[config.mk]
export PLATFORM = ihp-sg13g2
export DESIGN_NAME = lms_coeff_update_flat
export DESIGN_NICKNAME = d
export VERILOG_FILES = /design/src/rtl/lms_pkg.sv /design/src/rtl/lms_coeff_update_if.sv /design/src/rtl/sat_add.sv /design/src/rtl/lms_coeff_update.sv /design/src/flat_wrapper.sv
export SDC_FILE = /design/constraint.sdc
export NUM_CORES = 2
export LEC_CHECK = 0
export BUFFER_PORTS_ARGS = -buffer_cell sg13g2_buf_4
export CAP_MARGIN = 5
export CORE_ASPECT_RATIO = 1.75
export CORE_UTILIZATION = 40
export DETAILED_ROUTE_END_ITERATION = 16
export PLACE_DENSITY = 0.55
export SETUP_SLACK_MARGIN = 0.4
export SLEW_MARGIN = 20
export SYNTH_ARGS = -nofsm -noshare
export SYNTH_HDL_FRONTEND = slang
export SYNTH_HIERARCHICAL = 1
export SYNTH_SLANG_ARGS = --single-unit
[constraint.sdc]
create_clock -name clk -period 17.1 [get_ports clk]
set_input_delay 0.855 -clock clk [delete_from_list [all_inputs] [get_ports clk]]
set_output_delay 0.855 -clock clk [all_outputs]
set_load 0.01 [all_outputs]
[src/rtl/lms_pkg.sv]
// Shared LMS definitions: default sizes, adaptation FSM states and the
// coefficient bank type, reused by the coefficient updater and the FIR.
package lms_pkg;

  localparam int NTAPS = 16;
  localparam int DW    = 16;
  localparam int CW    = 32;

  typedef enum logic [1:0] {
    IDLE   = 2'd0,
    UPDATE = 2'd1,
    DONE   = 2'd2
  } state_e;

  typedef logic [NTAPS-1:0][CW-1:0] coeff_arr_t;

endpackage

[src/rtl/lms_coeff_update_if.sv]
// Sample/control bundle between the sample source and the LMS coefficient
// updater, plus the coefficient bank the updater drives towards the FIR.
interface lms_coeff_update_if #(
  parameter int NTAPS = lms_pkg::NTAPS,
  parameter int DW    = lms_pkg::DW,
  parameter int CW    = lms_pkg::CW
) ();

  // sample_valid is a single-cycle strobe with no ready: it is taken only while
  // busy is low; a strobe seen while busy is high is dropped and sets overrun.
  logic                         sample_valid;
  logic signed [DW-1:0]         ref_in;
  logic signed [DW-1:0]         err_in;
  logic [4:0]                   mu_shift;
  logic                         freeze;
  logic                         clear_coeffs;
  logic                         busy;
  logic                         update_done;
  logic                         overrun;
  logic [NTAPS-1:0][CW-1:0]     filt_coeffs_b;

  modport master (
    output sample_valid, ref_in, err_in, mu_shift, freeze, clear_coeffs,
    input  busy, update_done, overrun, filt_coeffs_b
  );

  modport slave (
    input  sample_valid, ref_in, err_in, mu_shift, freeze, clear_coeffs,
    output busy, update_done, overrun, filt_coeffs_b
  );

endinterface

[src/rtl/sat_add.sv]
// Signed add at CW+1 bits, saturated back to the CW-bit coefficient range.
module sat_add #(
  parameter int CW = 32
) (
  input  logic signed [CW:0] a_i,
  input  logic signed [CW:0] b_i,
  output logic [CW-1:0]      sum_o
);

  logic signed [CW:0] sum;

  always_comb begin
    sum = a_i + b_i;
    // Operands are sign-extended CW-bit values, so overflow shows as the two MSBs differing.
    if (sum[CW] != sum[CW-1]) begin
      sum_o = sum[CW] ? {1'b1, {(CW-1){1'b0}}} : {1'b0, {(CW-1){1'b1}}};
    end else begin
      sum_o = sum[CW-1:0];
    end
  end

endmodule

[src/rtl/lms_coeff_update.sv]
// LMS coefficient updater: on each accepted sample, shift the reference delay
// line and walk the taps one per cycle through a single shared multiplier.
module lms_coeff_update #(
  parameter int NTAPS = lms_pkg::NTAPS,
  parameter int DW    = lms_pkg::DW,
  parameter int CW    = lms_pkg::CW
) (
  input  logic              clk,
  input  logic              rst_n,
  lms_coeff_update_if.slave bus,
  output lms_pkg::state_e   dbg_state_o
);

  import lms_pkg::*;

  localparam int KW = (NTAPS > 1) ? $clog2(NTAPS) : 1;

  state_e                   state_q;
  logic [KW-1:0]            k_q;
  logic signed [DW-1:0]     err_q;
  logic [4:0]               mu_q;
  logic [NTAPS-1:0][DW-1:0] ref_q;
  logic [NTAPS-1:0][CW-1:0] coeff_q;
  logic                     busy_q;
  logic                     done_q;
  logic                     overrun_q;

  logic signed [2*DW-1:0]   prod;
  logic signed [2*DW-1:0]   prod_sh;
  logic signed [CW:0]       coeff_ext;
  logic signed [CW:0]       inc_ext;
  logic [CW-1:0]            coeff_d;

  // Assumes 2*DW <= CW so the shifted product always fits the CW+1-bit add.
  always_comb begin
    prod      = (2*DW)'(err_q) * (2*DW)'($signed(ref_q[k_q]));
    prod_sh   = prod >>> mu_q;
    coeff_ext = (CW+1)'($signed(coeff_q[k_q]));
    inc_ext   = (CW+1)'(prod_sh);
  end

  sat_add #(.CW(CW)) u_sat_add (
    .a_i   (coeff_ext),
    .b_i   (inc_ext),
    .sum_o (coeff_d)
  );

  always_ff @(posedge clk or negedge rst_n) begin
    if (!rst_n) begin
      state_q   <= IDLE;
      k_q       <= '0;
      err_q     <= '0;
      mu_q      <= '0;
      ref_q     <= '0;
      coeff_q   <= '0;
      busy_q    <= 1'b0;
      done_q    <= 1'b0;
      overrun_q <= 1'b0;
    end else if (bus.clear_coeffs) begin
      state_q   <= IDLE;
      k_q       <= '0;
      ref_q     <= '0;
      coeff_q   <= '0;
      busy_q    <= 1'b0;
      done_q    <= 1'b0;
      overrun_q <= 1'b0;
    end else begin
      done_q <= 1'b0;
      if (bus.sample_valid && (state_q != IDLE)) begin
        overrun_q <= 1'b1;
      end
      case (state_q)
        IDLE: begin
          if (bus.sample_valid) begin
            for (int i = NTAPS-1; i > 0; i--) begin
              ref_q[i] <= ref_q[i-1];
            end
            ref_q[0] <= bus.ref_in;
            err_q    <= bus.err_in;
            mu_q     <= bus.mu_shift;
            k_q      <= '0;
            busy_q   <= 1'b1;
            state_q  <= bus.freeze ? DONE : UPDATE;
          end
        end
        UPDATE: begin
          coeff_q[k_q] <= coeff_d;
          if (k_q == KW'(NTAPS-1)) begin
            state_q <= DONE;
          end else begin
            k_q <= k_q + 1'b1;
          end
        end
        DONE: begin
          // The pulse lands in the first IDLE cycle, which is also the next acceptance slot.
          done_q  <= 1'b1;
          busy_q  <= 1'b0;
          state_q <= IDLE;
        end
        default: begin
          busy_q  <= 1'b0;
          state_q <= IDLE;
        end
      endcase
    end
  end

  assign bus.busy          = busy_q;
  assign bus.update_done   = done_q;
  assign bus.overrun       = overrun_q;
  assign bus.filt_coeffs_b = coeff_q;
  assign dbg_state_o       = state_q;

endmodule

[src/flat_wrapper.sv]
// flat-port wrapper written by rule: the top's interface ports become plain ports
module lms_coeff_update_flat import lms_pkg::*;
#(
  parameter int NTAPS = lms_pkg::NTAPS,
  parameter int DW    = lms_pkg::DW,
  parameter int CW    = lms_pkg::CW
)
  (clk, rst_n, dbg_state_o, bus_sample_valid, bus_ref_in, bus_err_in, bus_mu_shift, bus_freeze, bus_clear_coeffs, bus_busy, bus_update_done, bus_overrun, bus_filt_coeffs_b);
  lms_coeff_update_if #(.NTAPS(NTAPS), .DW(DW), .CW(CW)) bus_i ();
  input  logic clk;
  input  logic rst_n;
  output lms_pkg::state_e dbg_state_o;
  input wire logic [$bits(bus_i.sample_valid)-1:0] bus_sample_valid;
  input wire logic [$bits(bus_i.ref_in)-1:0] bus_ref_in;
  input wire logic [$bits(bus_i.err_in)-1:0] bus_err_in;
  input wire logic [$bits(bus_i.mu_shift)-1:0] bus_mu_shift;
  input wire logic [$bits(bus_i.freeze)-1:0] bus_freeze;
  input wire logic [$bits(bus_i.clear_coeffs)-1:0] bus_clear_coeffs;
  output wire logic [$bits(bus_i.busy)-1:0] bus_busy;
  output wire logic [$bits(bus_i.update_done)-1:0] bus_update_done;
  output wire logic [$bits(bus_i.overrun)-1:0] bus_overrun;
  output wire logic [$bits(bus_i.filt_coeffs_b)-1:0] bus_filt_coeffs_b;
  assign bus_i.sample_valid = bus_sample_valid;
  assign bus_i.ref_in = bus_ref_in;
  assign bus_i.err_in = bus_err_in;
  assign bus_i.mu_shift = bus_mu_shift;
  assign bus_i.freeze = bus_freeze;
  assign bus_i.clear_coeffs = bus_clear_coeffs;
  assign bus_busy = bus_i.busy;
  assign bus_update_done = bus_i.update_done;
  assign bus_overrun = bus_i.overrun;
  assign bus_filt_coeffs_b = bus_i.filt_coeffs_b;
  lms_coeff_update #(.NTAPS(NTAPS), .DW(DW), .CW(CW)) u_core (.clk(clk), .rst_n(rst_n), .bus(bus_i), .dbg_state_o(dbg_state_o));
endmodule
==> qor_table.md <==
| Group | Quantity | Value |
|:---|:---|:---|
| timing | Total negative slack for setup checks | 0 ns |
| pwr | Power density of the placed cells | 70.04 nW/um^2 |
| synth | Synthesized area per cell | 14.61 sq um |
| floorplanning | Core Box Area | 257200 sq um |
| route | Antenna violation net count after detailed routing | 0 |
| hold path | Worst min-delay path class | flop to flop |
| timing | Portion of the clock cycle consumed by the worst path in the final layout | 64.41% |
| final layout | Core utilization of the finished layout | 45.31% |
| final layout | Area added between synthesis and finish | 12.35% |
| timing | Pins Over Slew Limit | 0 |
| clocking | Clock latency on the worst-skew pair | 0.38 ns |
| route | Total iterations of the first detailed-routing run | 5 |
| route | Total wire length after detailed routing | 308800 microns |
| floorplanning | Taps Inserted | 0 |
| clocking | Level count of the clock H-tree | 4 |
| global routing | Wire length of the first global-routing pass | 440400 microns |
| floorplanning | Die outline width | 420.0 microns |
| route | Vias per cell | 7.098 |
| final layout | Leading cell type in the layout, fill and taps excluded | nand2_1 |
| status | Status | finished, violations left |
| synth | Count of mapped cells out of synthesis | 7101 |
| synth | Yosys top cell area share | 37.69% |
| route | Violation count after the first detailed-routing iteration | 4601 |
| route | Average wire per standard cell | 39.68 microns |
| worst setup path | Critical Path Slowest Stage Cell | a221oi_1 |
| global routing | Overall track demand over capacity in global routing | 13.02% |
| timing | Slew at the pin closest to its max-slew limit | 0.9806 ns |
| place | Detailed placer's ending HPWL | 256900 microns |
| timing | Final critical-path required period | 11.01 ns |
| place | Placed cell count | 7651 |
| route | Number of remaining DRC errors | 0 |
| synth | Total standard cell area after synthesis | 103700 sq um |
| worst setup path | WP data arrival | 11.25 ns |
| synth | Share of synthesized area occupied by flip-flops and latches | 37.69% |
| clocking | Buffer depth of the longest clock path | 3 |
| pwr | Worst IR drop on VDD | 4.567 mV |
| synth | Post-synthesis cell type with the largest combined area | dfrbpq_1 |
| final layout | Final non-filler cell total | 7781 |
| pwr | LEAKAGE | 9415 nW |
| status | Violated checks | max-fanout violations |
| synth | Top area cells in the synthesized netlist | dfrbpq_1 (38%), nand2_1 (10%), mux4_1 (7.8%) |
| clocking | # hold bufs at CTS | 0 |
| route | Vias post-DR | 55.23k |
| place | Placer's final routability congestion estimate | 0.6894 |
| worst setup path | Buf/Inv on CP | 14 |
| floorplanning | Placement row count | 177 |
| place | Total of buffers placed on input and output ports | 558 |
| global routing | Vias in the first global route | 52.18k |
| final layout | Nets | 7812 |
| global routing | Total congestion overflow after global routing | 0 |
| timing | Worst slew margin relative to its limit | 60.89% |
| global routing | Number of antenna violations at the first check in global routing | 1 |
| worst setup path | Top Family by Delay on Critical Path | compound AO/OA/AOI/OAI gates |
| global routing | Pin count of the biggest net entering global routing | 17 |
| timing | Max-fanout violation count | 1 |
| final layout | Commonest non-fill, non-tap cells in the layout | nand2_1 (1447), dfrbpq_1 (798), a21oi_1 (785) |
| floorplanning | Effective utilization at floorplan | 40.33% |
| worst setup path | Critical Path Sink Type | flop |
| clocking | Clock slew at the register clock pins of the worst setup and hold paths | 0.02 ns |
| timing | Maximum clock frequency | 0.09079 GHz |
| timing | Number of endpoints with negative hold slack in the final report | 0 |
| synth | Count of different cell masters after synthesis | 42 |
| final layout | Antenna Diode Count | 0 |
| worst setup path | Slowest stage delay, CP | 0.57 ns |
| worst setup path | Most frequent cell on the critical path | buf_1 |
| synth | Net count after synthesis | 7143 |
| run | Reported max-cap violation count | 0 |
| worst setup path | Critical path type | flop to flop |
| synth | Synth warn | 5 |
| floorplanning | Die Height | 708.7 microns |
| timing | Unrepaired setup endpoints after global routing | no |
| worst setup path | Kind of start point of the critical path | flop |
| worst setup path | Required time worst endpoint | 17.34 ns |
| clocking | Clock Sink Count | 798 |
| floorplanning | Total I/O pin count | 559 |
| worst setup path | Highest fanout seen on the critical path | 8 |
| clocking | Clock Root Buffer | buf_16 |
| clocking | Number of buffers created by CTS | 117 |
| timing | Final worst clock skew | 0.02750 ns |
| final layout | Number of filler instances in the final layout | 15.40k |
| clocking | # Post-CTS Setup Buffers | 0 |
| synth | Number of flip-flops and latches in the synthesized netlist | 798 |
| clocking | Clock tree from TritonCTS | built |
| clocking | Post-CTS resize count | 0 |
| final layout | Sequential cell area | 39090 sq um |
| timing | Worst Hold Slack | 0.3057 ns |
| floorplanning | Die Outline Area | 297600 sq um |
| final layout | Proportion of layout cells with a drive suffix above 1 | 9.330% |
| final layout | Area of combinational cells with multiple inputs | 55640 sq um |
| timing | Final setup fails | 0 |
==> layout make-up <==
type / instances / area share, %
multi-input combinational: 5112 / 47.74
sequential: 798 / 33.54
timing repair buffer: 1336 / 11.79
clock buffer: 129 / 5.020
inverter: 405 / 1.905
clock inverter: 1 / 0.006227
==> cells in the mapped netlist (all sizes together) <==
cell type and number:
a21o 117, a21oi 793, a221oi 58, a22oi 368, and2 114, and3 28
and4 12, buf 786, dfrbpq 798, inv 405, mux2 133, mux4 211
nand2 1452, nand2b 70, nand3 111, nand3b 15, nand4 43, nor2 353
nor2b 35, nor3 92, nor4 26, o21ai 413, or2 63, or3 27
or4 15, xnor2 420, xor2 143
==> report_power, final <==
part	internal [mW]	switching, mW
logic	1.15	2.68
clock network	1.09	0.592
registers	2.59	0.0397
==> state kept, by name, summed over array words and instances, names as in the netlist <==
signal                    cells
u_core/bus.filt_coeffs_b    512
u_core/bus.busy               1
u_core/bus.overrun            1
u_core/dbg_state_o            2
u_core/bus.update_done        1
u_core/err_q                 16
u_core/mu_q                   5
u_core/ref_q                256
u_core/k_q                    4
==> worst register-to-register path: cells and delay by family (launching register included) <==
kind,cells,stage delay [ns]
AOI/OAI and AO/OA,21,4.25
buffers and inverters,14,2.88
and+or+nand+nor,18,2.71
xor gates and xnor gates,3,0.56
DFF,1,0.26
muxes,1,0.23
==> logic make-up (layout without fill, tap and decap cells) <==
| group | count (synthesis) | in the layout | synth area share [%] |
|---|---|---|---|
| flops | 798 | 798 | 37.69 |
| buf+inv | 1191 | 1871 | 8.685 |
| mux | 344 | 344 | 10.08 |
| xor+xnor | 563 | 563 | 7.878 |
| simple gates | 2456 | 2456 | 18.99 |
| compound gates | 1749 | 1749 | 16.68 |
==> layer usage <==
layer | share of wire, % | wire (microns) | GRT usage, %
Metal5 | 0.060 | 185 | 0.005694
Metal4 | 7.9 | 24380 | 1.669
Metal2 | 51 | 158900 | 33.23
Metal3 | 41 | 125300 | 18.69
==> through the flow <==
step                      setup WS (ns)  cell area, sq um  power, mW
after global placement            6.536            110700      6.416
after detailed placement          6.248            110700      6.433
after CTS                         6.083            116600      8.135
after global routing              5.108            116600      8.601
final                             6.086            116600      8.164
after floorplan                   9.937            103700      5.327
==> worst paths after layout <==
kind                                               start                                         to  slack [ns]  depth (start not counted)
min in group asynchronous                          rst_n  u_core/bus.filt_coeffs_b[137]$_DFFE_PN0P_        0.72                          1
setup / recovery               u_core/k_q[1]$_DFFE_PN0P_   u_core/bus.filt_coeffs_b[72]$_DFFE_PN0P_        6.09                         57
max in group asynchronous                          rst_n              u_core/ref_q[255]$_DFFE_PN0P_       14.11                         10
hold reg to reg            u_core/ref_q[148]$_DFFE_PN0P_              u_core/ref_q[164]$_DFFE_PN0P_        0.31                          2
setup reg to reg               u_core/k_q[1]$_DFFE_PN0P_   u_core/bus.filt_coeffs_b[72]$_DFFE_PN0P_        6.09                         57
hold / removal             u_core/ref_q[148]$_DFFE_PN0P_              u_core/ref_q[164]$_DFFE_PN0P_        0.31                          2
(Power assumes the default switching activity.)
